## src/rtl/branch_condition_unit_pkg.sv

```systemverilog
// Shared CPU definitions for branch resolution: condition codes, FSM states, flag layout.
package branch_condition_unit_pkg;

  localparam int unsigned PC_W_DEFAULT = 18;
  localparam int unsigned COND_W       = 3;
  localparam int unsigned FLAG_W       = 3;

  // Bit positions inside the {Z,G,L} flag vector
  localparam int unsigned FLAG_Z = 2;
  localparam int unsigned FLAG_G = 1;
  localparam int unsigned FLAG_L = 0;

  localparam logic [COND_W-1:0] COND_BEQ = 3'b000;
  localparam logic [COND_W-1:0] COND_BNE = 3'b001;
  localparam logic [COND_W-1:0] COND_BGT = 3'b010;
  localparam logic [COND_W-1:0] COND_BLT = 3'b011;
  localparam logic [COND_W-1:0] COND_BGE = 3'b100;
  localparam logic [COND_W-1:0] COND_BLE = 3'b101;
  localparam logic [COND_W-1:0] COND_BAL = 3'b110;
  localparam logic [COND_W-1:0] COND_BNV = 3'b111;

  typedef enum logic {
    ST_IDLE = 1'b0,
    ST_WAIT = 1'b1
  } state_e;

  // BAL/BNV never look at the flags
  function automatic logic cond_is_flag_indep(input logic [COND_W-1:0] cond);
    return (cond == COND_BAL) || (cond == COND_BNV);
  endfunction

endpackage

```

## src/rtl/cond_eval.sv

```systemverilog
// Combinational branch condition evaluation: (cond, Z, G, L) -> take.
module cond_eval
  import branch_condition_unit_pkg::*;
(
  input  logic [COND_W-1:0] cond,
  input  logic              z,
  input  logic              g,
  input  logic              l,
  output logic              take_c
);

  // Raw flag bits are used as-is; a non-one-hot result is not masked
  always_comb begin
    take_c = 1'b0;
    unique case (cond)
      COND_BEQ: take_c = z;
      COND_BNE: take_c = ~z;
      COND_BGT: take_c = g;
      COND_BLT: take_c = l;
      COND_BGE: take_c = g | z;
      COND_BLE: take_c = l | z;
      COND_BAL: take_c = 1'b1;
      COND_BNV: take_c = 1'b0;
      default:  take_c = 1'b0;
    endcase
  end

endmodule

```

## src/rtl/branch_condition_unit.sv

```systemverilog
// Captures comparator flags and resolves conditional branches into taken/next_pc,
// stalling flag-dependent branches until a first compare and forwarding same-cycle results.
module branch_condition_unit
  import branch_condition_unit_pkg::*;
#(
  parameter int unsigned PC_W = PC_W_DEFAULT
) (
  input  logic              clk,
  input  logic              rst_n,
  input  logic              cmp_valid,
  input  logic              equal,
  input  logic              a_greater,
  input  logic              a_less,
  input  logic              br_valid,
  output logic              br_ready,
  input  logic [COND_W-1:0] br_cond,
  input  logic [PC_W-1:0]   br_target,
  input  logic [PC_W-1:0]   pc,
  output logic              res_valid,
  output logic              res_take,
  output logic [PC_W-1:0]   next_pc,
  output logic [FLAG_W-1:0] flags,
  output logic              flag_err
);

  state_e              state;
  state_e              state_nxt;
  logic                flags_valid;
  logic [COND_W-1:0]   hold_cond;
  logic [PC_W-1:0]     hold_target;
  logic [PC_W-1:0]     hold_pc;

  logic [FLAG_W-1:0]   cmp_bits_c;
  logic [FLAG_W-1:0]   eval_flags_c;
  logic [COND_W-1:0]   sel_cond_c;
  logic [PC_W-1:0]     sel_target_c;
  logic [PC_W-1:0]     sel_pc_c;
  logic [PC_W-1:0]     pc_next_c;
  logic                resolve_c;
  logic                latch_c;
  logic                take_c;
  logic                onehot_c;

  assign cmp_bits_c = {equal, a_greater, a_less};
  assign onehot_c   = (cmp_bits_c == 3'b100) || (cmp_bits_c == 3'b010) ||
                      (cmp_bits_c == 3'b001);

  // Forward the live comparator result over the stored flags when both exist
  assign eval_flags_c = cmp_valid ? cmp_bits_c : flags;

  // Held branch fields while stalled, live request fields otherwise
  assign sel_cond_c   = (state == ST_WAIT) ? hold_cond   : br_cond;
  assign sel_target_c = (state == ST_WAIT) ? hold_target : br_target;
  assign sel_pc_c     = (state == ST_WAIT) ? hold_pc     : pc;

  cond_eval u_cond_eval (
    .cond   (sel_cond_c),
    .z      (eval_flags_c[FLAG_Z]),
    .g      (eval_flags_c[FLAG_G]),
    .l      (eval_flags_c[FLAG_L]),
    .take_c (take_c)
  );

  // Fallthrough wraps naturally at the PC width
  assign pc_next_c = take_c ? sel_target_c : PC_W'(sel_pc_c + PC_W'(1));

  // Next-state and resolve/latch decisions
  always_comb begin
    state_nxt = state;
    resolve_c = 1'b0;
    latch_c   = 1'b0;
    unique case (state)
      ST_IDLE: begin
        if (br_valid) begin
          if (cond_is_flag_indep(br_cond) || flags_valid || cmp_valid) begin
            resolve_c = 1'b1;
          end else begin
            latch_c   = 1'b1;
            state_nxt = ST_WAIT;
          end
        end
      end
      ST_WAIT: begin
        if (cmp_valid) begin
          resolve_c = 1'b1;
          state_nxt = ST_IDLE;
        end
      end
      default: state_nxt = ST_IDLE;
    endcase
  end

  // State register; br_ready is registered from the next state
  always_ff @(posedge clk or negedge rst_n) begin
    if (!rst_n) begin
      state    <= ST_IDLE;
      br_ready <= 1'b1;
    end else begin
      state    <= state_nxt;
      br_ready <= (state_nxt == ST_IDLE);
    end
  end

  // Flag register, sticky until the next compare; error pulse on non-one-hot capture
  always_ff @(posedge clk or negedge rst_n) begin
    if (!rst_n) begin
      flags       <= '0;
      flags_valid <= 1'b0;
      flag_err    <= 1'b0;
    end else begin
      flag_err <= cmp_valid && !onehot_c;
      if (cmp_valid) begin
        flags       <= cmp_bits_c;
        flags_valid <= 1'b1;
      end
    end
  end

  // Hold registers for a branch stalled on missing flags
  always_ff @(posedge clk or negedge rst_n) begin
    if (!rst_n) begin
      hold_cond   <= '0;
      hold_target <= '0;
      hold_pc     <= '0;
    end else if (latch_c) begin
      hold_cond   <= br_cond;
      hold_target <= br_target;
      hold_pc     <= pc;
    end
  end

  // Decision outputs; take/next_pc hold between results
  always_ff @(posedge clk or negedge rst_n) begin
    if (!rst_n) begin
      res_valid <= 1'b0;
      res_take  <= 1'b0;
      next_pc   <= '0;
    end else begin
      res_valid <= resolve_c;
      if (resolve_c) begin
        res_take <= take_c;
        next_pc  <= pc_next_c;
      end
    end
  end

endmodule

```

## config.mk

```make
export PLATFORM = ihp-sg13g2
export DESIGN_NAME = branch_condition_unit
export DESIGN_NICKNAME = d
export VERILOG_FILES = /design/src/rtl/branch_condition_unit_pkg.sv /design/src/rtl/cond_eval.sv /design/src/rtl/branch_condition_unit.sv
export SDC_FILE = /design/constraint.sdc
export NUM_CORES = 1
export LEC_CHECK = 0
export BUFFER_PORTS_ARGS = -buffer_cell sg13g2_buf_1
export CORE_ASPECT_RATIO = 0.75
export CORE_MARGIN = 17
export CORE_UTILIZATION = 41
export CTS_CLUSTER_SIZE = 7
export DETAILED_ROUTE_END_ITERATION = 10
export MAX_ROUTING_LAYER = Metal4
export PLACE_DENSITY_LB_ADDON = 0.05
export RECOVER_POWER = 25
export SLEW_MARGIN = 20
export SYNTH_ARGS = -nofsm -noshare
export SYNTH_HDL_FRONTEND = slang
export SYNTH_SLANG_ARGS = --single-unit
```

## constraint.sdc

```tcl
create_clock -name clk -period 1.57 [get_ports clk]
set_input_delay 0.157 -clock clk [delete_from_list [all_inputs] [get_ports clk]]
set_output_delay 0.157 -clock clk [all_outputs]
set_load 0.005 [all_outputs]
```

# Yosys cells after proc, flatten, opt, wreduce, memory -nomap -nowiden
# Cells that the tools add are included.
[totals] reg_bits=66 latchBits=0 ram_bits=0 rom_bits=0 inputBits=46 out_inout_bits=25 elab_cells=52 mem_count=0
[classes] addsub=1 mul=0 n_div=0 magnitude_cmp=0 n_eq_ne=12 n_shift=0 n_mux=15 bitwise_logic=5 reduce_logical=8
[ops] operator="18-bit 2-to-1 mux" count=3
[ops] operator="3-bit equality test, second input constant" count=7
[ops] operator="18-bit by 1-bit adder with 18-bit output, second input constant" count=1
[ops] operator="3-bit by 2-bit equality test with 1-bit output, second input constant" count=3
[ops] operator="1-bit case mux with 8 select lines" count=1
[ops] operator="1-bit 2-to-1 mux" count=7
[ops] operator="3-bit by 1-bit equality test with 1-bit output, second input constant" count=2
[ops] operator="3-bit 2-to-1 mux" count=2
[ops] operator="1-bit logical OR" count=5
[ops] operator="1-bit case mux with 2 select lines" count=2
[ops] operator="3-bit zero test" count=1
[ops] operator="1-bit inverter" count=3
[ops] operator="1-bit OR" count=2
[ops] operator="1-bit logical AND" count=1
[ops] operator="1-bit zero test" count=1

# Logic depth before layout (Yosys ltp)
# Gate-level depths: netlist of run 1.
[logic_depth] ltp_word=8 ltp_mapped=9 mapped_depth_nobuf=7

# Modules after synthesis
# From an unflattened synthesis of run 1, not the netlist that was laid out.
[hier_totals] cells_unflattened=335 hier_area_um2=6580.7
[by_module_without_submodules] mod="branch_condition_unit" n_inst=1 cells_each=322 area_per_inst_um2=6461.0 seq_area_each_um2=3233.3
[by_module_without_submodules] mod="cond_eval" n_inst=1 cells_each=13 area_per_inst_um2=119.7 seq_area_each_um2=0.0

# Worst setup path after synthesis of run 1
# No wires, ideal clock.
[synth_timing] path_type="reg-to-reg" startpoint="register state" endpoint="register next_pc[17]" setup_time_ps=122 t_arrival_ps=1219 t_required_ps=1448 slack_ps=229 path_stages_with_launch=8 n_path_buf=1 synth_period_minus_slack_ps=1341 cell_sequence="dfrbpq_1 > mux2_1 > mux2_1 > or2_1 > a22oi_1 > buf_8 > mux2_1 > mux2_1"
[synth_via] elab_chain_len=4 elab_cells_between_ends=16 cone_classes="add/sub (1); eq/ne (7); mux (6); bitwise (1); reduce/logical (1)"
[synth_lines] element="start, declared" line="branch_condition_unit.sv:26" text="state_e state;"
[synth_lines] element="start signal, assigned" line="branch_condition_unit.sv:99" text="state <= state_nxt;"
[synth_lines] element="branches (longest 4 deep; another with 18-bit by 1-bit adder with 18-bit output)"
[synth_lines] element="end signal, assigned" line="branch_condition_unit.sv:142" text="next_pc <= pc_next_c;"
[synth_lines] element="end, declared" line="branch_condition_unit.sv:21" text="output logic [PC_W-1:0] next_pc,"
# Several ways; the timed one is not identified.
# A chain may end at the register's enable or synchronous reset.

# Worst setup path after layout of run 1
[layout_timing] startpoint="register state" endpoint="register next_pc[13]"
# Same word-level chain as after synthesis.

==> impl_metrics.tcl, run 1 <==
set metrics [dict create \
    outcome "complete, but fails checks" \
    violations "fanout limit" \
    critical_path_arrival_ns 1.64 \
    crit_type "reg2reg" \
    cp_top_family "simple AND/OR/NAND/NOR gates" \
    power.total_w 0.00500 \
    critical_path.max_stage_delay_ns 0.23 \
    grtUsageTotal_pct 9.87 \
    cts_resized 0 \
    initial_utilization_pct 42.0 \
    yosys_warnings 1 \
    synth_area_leaders "dfrbpq_1 (50%), mux2_1 (17%), a21oi_1 (4.2%)" \
    routed_wl_um 12600 \
    synth_nets 378 \
    clk_pin_slew_worst_paths_ns 0.03 \
    multiInputGateArea_um2 2920 \
    drtPass1Iterations 4 \
    grt_pass1_wl_um 19700 \
    cp.buffers_inverters 2 \
    grt_antenna_before_repair 0 \
    setup_viol 0 \
    row_count 28 \
    grt.overflow.total 0 \
    hpwl_um 10100 \
    path_cells "buf_1 > nand3b_1 > a22oi_1 > nand3b_1 > buf_4 > nor2_1 > xnor2_1 > a21oi_1 > o21ai_1" \
    syn_to_final_growth_pct 25.5 \
    wire_per_inst_um 26.9 \
    r2r_end "next_pc[13]$_DFFE_PN0P_" \
    ant_nets 0 \
    die-area_um2 25400 \
    fp.dieH_um 142 \
    grt_pass1_vias 3082 \
    clock_latency_ns 0.30 \
    crit_path_top_delay_cell "dfrbpq_2" \
    ys.flop_type "dfrbpq_1" \
    synth_cell_types 27 \
    routed-via-count 2717 \
    wl_metal3_um 6650 \
    clockBufferDepth 2 \
    busiest_layer "Metal2" \
    crit_path_frequent_cell "nand3b_1" \
    synth-seq-area-share_pct 50.5 \
    cp.required_ns 1.74 \
    grt_use_metal4_pct 0 \
    hold-path-endpoint "hold_target[0]$_DFFE_PN0P_" \
    cts_hold_buf 0 \
    gp_congestion 0.586 \
    hold_start "br_target[0]" \
    hold_depth 3 \
    reg2reg_depth 9 \
    finalSetupTns_ns 0 \
    start_kind "flip-flop" \
    viasPerCell 5.79 \
    port_buffers 70 \
    cp.depth 9 \
    yosys.cell_count.top_type "dfrbpq_1" \
    avgSynthCellArea_um2 19.3 \
    synth_top_cell_by_area "dfrbpq_1" \
    root_buffer "buf_8" \
    cts_buffers 17 \
    hold_viol 0 \
    fin_hold_ws_ns 0.0529 \
    core_area_um2 15200 \
    ir_drop_mv 15.7 \
    drive_above_1_share_pct 7.89 \
    antenna_cells 0 \
    tritoncts "built" \
    p_per_area_nw_per_um2 622 \
    metal2_usage_pct 15.0 \
    synth.cell_area_um2 6410 \
    leakage_nw 504 \
    period_share_pct 93.5 \
    grt_max_degree 17 \
    yosysTopAreaCellShare_pct 50.5 \
    netlist_top_cells_count "dfrbpq_1 (66), mux2_1 (60), a21oi_1 (30)" \
    r2r-start "state$_DFF_PN0_" \
    postCtsSetupBuffers 0 \
    taps 0 \
    metal3_usage_pct 13.5 \
    worstMarginPinSlew_ns 0.227 \
    fillers 846 \
    critPathCaptureType "flip-flop" \
    cts.sinks 66 \
    drt-metal2-wl_um 5840 \
    final_nets 503 \
    fanout_violations 1 \
    synth_cells 332 \
    drv_cap 0 \
    synth_seq_cells 66 \
    post-route-util_pct 52.8 \
    drtIter0Drc 95 \
    dr_wl_metal4_um 142 \
    max_freq_mhz 681 \
    skew_ns 0.0118 \
    fin_crit_ns 1.47 \
    rsz0062_at_grt "no" \
    register_area_um2 3240 \
    io_pins 71 \
    r2r_setup_slack_ns 0.10 \
    drv_slew 0 \
    hold_class "in2reg" \
    relSlewSlack_pct 90.9 \
    route.detailed.drc 0 \
    die_x_um 178 \
    htree_levels 4 \
    crit_fanout 8 \
]
==> cell families (layout without fill, tap and decap cells) <==
logic type / after synthesis / after routing / share of synthesized area, %
flip-flops: 66 / 66 / 50.5
multiplexers: 64 / 64 / 19.4
XOR/XNOR: 20 / 20 / 4.53
buffers and inverters: 31 / 168 / 4.25
AND/OR/NAND/NOR: 89 / 89 / 12.4
AO/OA/AOI/OAI: 62 / 62 / 9.03
==> flip-flops by register name, indices dropped and copies added, names as in the netlist, 3 cells and up <==
register,count
hold_cond,3
next_pc,18
hold_pc,18
flags,3
hold_target,18
==> stage by stage <==
stage                     area [um2]  worst slack (ns)  instances
final                           8040             0.101        469
after global routing            8040            0.0136        469
after CTS                       8040            0.0472        469
after detailed placement        7210            0.0567        438
after global placement          7210             0.102        438
after floorplan                 6410             0.229        332
==> worst max-delay path by stage <==
| stage | startpoint | endpoint |
|---|---|---|
| floorplan | state$_DFF_PN0_ | next_pc[17]$_DFFE_PN0P_ |
| global placement | state$_DFF_PN0_ | next_pc[15]$_DFFE_PN0P_ |
| detailed placement | state$_DFF_PN0_ | next_pc[15]$_DFFE_PN0P_ |
| CTS | state$_DFF_PN0_ | next_pc[15]$_DFFE_PN0P_ |
| global route | state$_DFF_PN0_ | next_pc[13]$_DFFE_PN0P_ |
| finish | state$_DFF_PN0_ | next_pc[13]$_DFFE_PN0P_ |
==> report_power, final <==
part           switching, W  total (W)  internal, W
clock              0.000645    0.00219      0.00155
sequential        0.0000443    0.00246      0.00242
combinational      0.000175   0.000346     0.000171
total              0.000864    0.00500      0.00414
==> placed cells by master (no fill, tap or decap) <==
master and n:
mux4_1 4, nor4_1 1, and2_1 24, mux2_1 60, xnor2_1 12, inv_1 24, nor2_1 10, nor2b_1 3
o21ai_1 26, a22oi_1 4, buf_8 3, buf_16 16, nor4_2 1, and3_1 4, nand2_1 24, dfrbpq_2 1
dfrbpq_1 65, nor3_2 1, xor2_1 8, buf_2 9, buf_1 110, or3_1 2, buf_4 5, nand2b_1 4
a21o_1 1, inv_2 1, a21oi_1 30, nand3_1 7, a221oi_1 1, or2_1 2, nand3b_1 6
==> final cells by class <==
cell class | count | share of cell area (%)
clock buffer | 17 | 9.32
clock inverter | 14 | 0.947
inverter | 11 | 0.767
multi-input combinational | 235 | 36.3
sequential | 66 | 40.2
timing repair buffer | 126 | 12.4
==> tightest hold or removal path: stages <==
cell,delay (ns)
buf_1,0.06
inv_1,0.04
o21ai_1,0.06
==> per-layer routing <==
| metal | vias to the layer above | part of all wire [%] |
|---|---|---|
| Metal4 | 0 | 1.1 |
| Metal2 | 1223 | 46 |
| Metal5 | - | 0 |
| Metal3 | 23 | 53 |
| Metal1 | 1471 | - |
Power figures use the tool's default switching activity.
==> run 2, diff against run 1 <==
- ABC_AREA: not set -> 1
- HOLD_SLACK_MARGIN: not set -> 0.08
==> run 2 against run 1 <==
  * The flow finishes with violations (fanout limit, setup timing)
  * Register-to-register slack worse by 0.27 ns
  * Final cell count is 32% higher
  * Area after synthesis is 2.0% lower
  * Clock skew is 0.0036 ns lower
  * Total power is 1.1% higher
  * Setup slack worse by 0.27 ns
  * Largest cell class unchanged
  * Largest power group unchanged
==> impl_metrics.tcl, run 2 <==
set metrics [dict create \
    outcome "complete, but fails checks" \
    violations "fanout limit, setup timing" \
    synth.cell_area_um2 6280 \
    viasPerCell 5.23 \
    critical_path_arrival_ns 1.92 \
    core_area_um2 14500 \
    crit_path_frequent_cell "nor3_2" \
    hold_class "in2reg" \
    rsz0062_at_grt "yes" \
    root_buffer "buf_8" \
    grt.overflow.total 0 \
    critical_path.max_stage_delay_ns 0.25 \
    synth_cells 411 \
    tritoncts "built" \
    yosysTopAreaCellShare_pct 51.5 \
    clk_pin_slew_worst_paths_ns 0.03 \
    wire_per_inst_um 21.9 \
    row_count 27 \
    synth_top_cell_by_area "dfrbpq_1" \
    io_pins 71 \
    critPathCaptureType "flip-flop" \
    die-area_um2 25000 \
    grt_max_degree 17 \
    grt_pass1_wl_um 21500 \
    avgSynthCellArea_um2 15.3 \
    layout_common_cells "buf_1 (152), o21ai_1 (72), inv_1 (71)" \
    start_kind "flip-flop" \
    drive_above_1_share_pct 9.84 \
    grt_pass1_vias 3575 \
    hpwl_um 10000 \
    layout_commonest_cell "buf_1" \
    yosys_warnings 1 \
    ir_drop_mv 14.7 \
    leakage_nw 416 \
    fin_crit_ns 1.74 \
    ys.flop_type "dfrbpq_1" \
    setup_viol 15 \
    synth-seq-area-share_pct 51.5 \
    routed-via-count 3244 \
    crit_type "reg2reg" \
    fanout_violations 1 \
    ant_nets 0 \
    p_per_area_nw_per_um2 572 \
    antenna_cells 0 \
    routed_wl_um 13600 \
    crit_path_top_delay_cell "dfrbpq_2" \
    fp.dieH_um 141 \
    max_freq_mhz 576 \
    fin_hold_ws_ns 0.0906 \
    initial_utilization_pct 43.2 \
    route.detailed.drc 0 \
    die_x_um 177 \
    htree_levels 4 \
    cts.sinks 66 \
    period_share_pct 111 \
    drt-metal2-wl_um 6920 \
    dr_wl_metal4_um 180 \
    drtIter0Drc 160 \
    netlist_top_cells_count "o21ai_1 (72), dfrbpq_1 (66), inv_1 (58)" \
    synth_area_leaders "dfrbpq_1 (51%), o21ai_1 (10%), a21oi_1 (6.6%)" \
    fin_ws_ns -0.167 \
    grtUsageTotal_pct 10.5 \
    port_buffers 70 \
    skew_ns 0.00822 \
    cts_buffers 17 \
    synth_nets 457 \
    yosys.cell_count.top_type "o21ai_1" \
    taps 0 \
    cp.required_ns 1.75 \
    drv_slew 0 \
    drv_cap 0 \
    grt_antenna_before_repair 0 \
    path_cells "nand2_2 > nand2_2 > nand3_1 > nor3_2 > nand4_1 > nor3_2 > nand4_1 > nor3_2 > buf_1 > a21oi_1 > nand3b_1 > nand2_1 > nand2_1" \
    gp_congestion 0.599 \
    hold_viol 0 \
    pre_cts_ws_ns -0.207 \
    crit_fanout 5 \
    syn_to_final_growth_pct 40.7 \
    relSlewSlack_pct 90.1 \
    wl_metal3_um 6490 \
    synth_seq_cells 66 \
    reg_top3 "hold_pc: 18 flops, hold_target: 18 flops, next_pc: 18 flops" \
    worstMarginPinSlew_ns 0.249 \
    drtPass1Iterations 4 \
    final_nets 654 \
    synth_cell_types 23 \
    clockBufferDepth 2 \
    power.total_w 0.00506 \
    clock_latency_ns 0.29 \
]
[run 2: cell count changes after synthesis, sizes merged, moves of 4 or more]
cell	change
a21oi	+16
nor2	+14
xnor2	-10
nand3b	-4
mux4	-4
nand2b	+6
nand3	+4
nand2	+31
mux2	-41
and2	-23
o21ai	+46
inv	+48
[run 2: final timing paths]
path	start	to	slack, ns	depth (start not counted)
max in group asynchronous	rst_n	hold_target[10]$_DFFE_PN0P_	0.92	3
hold / removal	pc[10]	hold_pc[10]$_DFFE_PN0P_	0.09	3
setup / recovery	state$_DFF_PN0_	next_pc[16]$_DFFE_PN0P_	-0.17	13
hold reg to reg	hold_target[0]$_DFFE_PN0P_	hold_target[0]$_DFFE_PN0P_	0.29	2
setup reg to reg	state$_DFF_PN0_	next_pc[16]$_DFFE_PN0P_	-0.17	13
min in group asynchronous	rst_n	hold_target[6]$_DFFE_PN0P_	0.16	1
[run 2: metal layers]
metal / track usage (%) / share of wire, %
Metal2: 17.5 / 51
Metal3: 13.2 / 48
Metal4: 0.0731 / 1.3
Metal5: - / 0
[run 2: kinds of logic (layout without fill, tap and decap cells)]
| group | count (synthesis) | in the layout | synth area share, % |
|---|---|---|---|
| buffers and inverters | 82 | 291 | 8.58 |
| and+or+nand+nor | 116 | 116 | 15.2 |
| AOI/OAI and AO/OA | 121 | 121 | 17.6 |
| muxes | 19 | 19 | 5.49 |
| xor gates and xnor gates | 7 | 7 | 1.62 |
| DFF | 66 | 66 | 51.5 |
[run 2: per-stage QoR]
step / instances / utilization, % / area (um2) / TNS [ns]
2_1_floorplan: 411 / - / 6290 / -1.16
4_1_cts: 617 / 60.2 / 8760 / -0.803
6_report: 620 / 60.8 / 8840 / -0.683
3_5_place_dp: 536 / 49.5 / 7200 / -2.22
3_3_place_gp: 536 / 49.5 / 7200 / -1.33
5_1_grt: 620 / 60.8 / 8840 / -4.09
[run 2: timing repair]
item / in CTS / in global routing
resized for setup: 20 / 10
gates cloned: 0 / 0
pin swaps: 9 / 7
hold buffers: 32 / 0
endpoints found under the setup margin: 19 / 19
endpoints found under the hold margin: 32 / 0
setup buffers: 22 / 4
[run 2: report_power, final]
group	internal [W]	total [W]	switching, W
Sequential	0.00241	0.00244	0.0000373
Combinational	0.000205	0.000417	0.000213
Clock	0.00155	0.00220	0.000651
[run 2: cell type report]
class                      instances  area, um2
clock buffer                      17        749
clock inverter                    14       76.2
fill                             798       5710
inverter                          59        339
multi-input combinational        263       2590
sequential                        66       3240
timing repair buffer             201       1850
[run 2: critical path: cells and delay by family, from the launching register on]
family,cells,cell delay (ns)
AO/OA/AOI/OAI,1,0.09
buffers and inverters,1,0.14
flip-flops,1,0.25
AND/OR/NAND/NOR,11,1.16
==> run 3, diff against run 2 <==
- CORE_MARGIN: 17 -> not set
- clock period: 1.57 -> 1.7 ns (I/O delays scaled with it)
==> run 3 against run 2 <==
  * The run ends with fanout limit unresolved
  * Die area rose by 1.3%
  * Sequential power shrank 7%
  * Sequential cell count unchanged
  * Register-to-register slack improved by 0.24 ns
  * Combinational power down 15%
  * Hold slack better by 0.0031 ns
  * Critical path depth increased by 1
  * Global-route usage decreased by 0.48 points
  * Clock-buffer cell count did not move
  * Critical path type unchanged
  * Largest cell class unchanged
==> impl_metrics.tcl, run 3 (synthesis results as in run 2) <==
set metrics [dict create \
    drtPass1Iterations 4 \
    fanout_violations 1 \
    relSlewSlack_pct 90.3 \
    hold_depth 2 \
    htree_levels 4 \
    core_area_um2 14500 \
    hpwl_um 10000 \
    initial_utilization_pct 43.2 \
    skew_ns 0.00864 \
    pwr-share-clk_pct 43.6 \
    worstMarginPinSlew_ns 0.244 \
    ant_nets 0 \
    setup_viol 0 \
    crit_fanout 8 \
    r2r-start "state$_DFF_PN0_" \
    max_freq_mhz 613 \
    routed_wl_um 13100 \
    grt_antenna_before_repair 0 \
    viasPerCell 5.36 \
    cts.sinks 66 \
    hold-path-endpoint "hold_pc[11]$_DFFE_PN0P_" \
    pre_cts_ws_ns -0.0866 \
    start_kind "flip-flop" \
    cts_buffers 17 \
    grt_max_degree 17 \
    tritoncts "built" \
    instances_no_fill 590 \
    syn_to_final_growth_pct 36.3 \
    die_x_um 178 \
    wire_per_inst_um 22.2 \
    fin_crit_ns 1.63 \
    gp_congestion 0.600 \
    outcome "complete, but fails checks" \
    hold_start "pc[11]" \
    antenna_cells 0 \
    reg_top3 "hold_pc: 18 flops, hold_target: 18 flops, next_pc: 18 flops" \
    drtIter0Drc 178 \
    violations "fanout limit" \
    routed-via-count 3165 \
    die-area_um2 25300 \
    r2r_setup_slack_ns 0.07 \
    p_per_area_nw_per_um2 541 \
    layout_commonest_cell "buf_1" \
    fin_hold_ws_ns 0.0937 \
    pwr-share-seq_pct 48.7 \
    port_buffers 70 \
    r2r_end "next_pc[17]$_DFFE_PN0P_" \
    hold_class "in2reg" \
    period_share_pct 96.0 \
    dp.cells 524 \
    drv_slew 0 \
    crit_type "reg2reg" \
    clockBufferDepth 2 \
    ir_drop_mv 5.75 \
    reg2reg_depth 14 \
    grtUsageTotal_pct 10.1 \
    clk_pin_slew_worst_paths_ns 0.03 \
    drv_cap 0 \
    grt.overflow.total 0 \
    taps 0 \
    leakage_nw 431 \
    finalInstanceArea_um2 8560 \
    fp.dieH_um 142 \
    p_sw_w 0.000814 \
    power.total_w 0.00464 \
    root_buffer "buf_8" \
    route.detailed.drc 0 \
    grt_pass1_wl_um 20400 \
    clock_latency_ns 0.30 \
    critical_path_arrival_ns 1.81 \
    final_nets 624 \
    p_sw_share_pct 17.6 \
    hold_viol 0 \
    post_dp_cell_area_um2 7090 \
    row_count 27 \
    drive_above_1_share_pct 8.47 \
    power.combinational.fraction_pct 7.7 \
    fin_ws_ns 0.0680 \
    cp.required_ns 1.88 \
    grt_pass1_vias 3411 \
    rsz0062_at_grt "yes" \
    critPathCaptureType "flip-flop" \
    layout_common_cells "buf_1 (128), o21ai_1 (72), inv_1 (71)" \
    io_pins 71 \
    internal_power_w 0.00382 \
]
## run 3: cell count changes in the layout (fill, tap and decap cells not counted), sizes merged
cell / change
buf: -28
dlygate4sd3: -2
## run 3: worst max-delay path: stages (launching register included)
cell	delay [ns]
dfrbpq_2	0.23
inv_8	0.05
nand2_2	0.05
nand2_2	0.04
nand3_1	0.11
nor3_2	0.10
nand4_1	0.17
nor3_2	0.11
nand4_1	0.16
nor3_2	0.12
buf_8	0.11
nand3_1	0.08
nand2_1	0.04
nand3_1	0.07
a21oi_1	0.07
## run 3: timing repair
action | in CTS | in global routing
setup buffers | 0 | 5
gates resized for setup | 4 | 19
pin swaps | 0 | 6
endpoints found under the setup margin | 18 | 17
endpoints found under the hold margin | 30 | 0
hold buffers | 30 | 0
## run 3: metal layers
metal / share of wire [%] / global-route usage (%) / wire [um]
Metal2: 50 / 16.2 / 6580
Metal5: 0 / - / 0
Metal3: 49 / 13.0 / 6450
Metal4: 0.52 / 0.109 / 68
## run 3: worst max-delay path by stage
stage,startpoint,endpoint,cells past startpoint
finish,state$_DFF_PN0_,next_pc[17]$_DFFE_PN0P_,14
global route,state$_DFF_PN0_,next_pc[17]$_DFFE_PN0P_,14
CTS,state$_DFF_PN0_,next_pc[17]$_DFFE_PN0P_,13
detailed placement,state$_DFF_PN0_,next_pc[13]$_DFFE_PN0P_,15
global placement,state$_DFF_PN0_,next_pc[13]$_DFFE_PN0P_,15
floorplan,state$_DFF_PN0_,next_pc[17]$_DFFE_PN0P_,14
## run 3: power groups by stage
stage               logic (W)  registers [W]  clock network (W)
floorplan            0.000150        0.00227                  0
global route         0.000404        0.00227            0.00212
finish               0.000356        0.00226            0.00202
global placement     0.000303        0.00228                  0
detailed placement   0.000305        0.00228                  0
CTS                  0.000350        0.00226            0.00204
## run 3: cell type report
type | instances | area [um2]
clock buffer | 17 | 749
fill | 794 | 5990
multi-input combinational | 263 | 2560
inverter | 59 | 336
timing repair buffer | 171 | 1610
clock inverter | 14 | 76.2
sequential | 66 | 3240
## run 3: metrics by stage
| step | utilization [%] | TNS (ns) |
|---|---|---|
| floorplan | - | -0.532 |
| global placement | 48.8 | -0.121 |
| detailed placement | 48.8 | -0.352 |
| CTS | 57.9 | 0 |
| global route | 58.8 | -0.785 |
| finish | 58.8 | 0 |
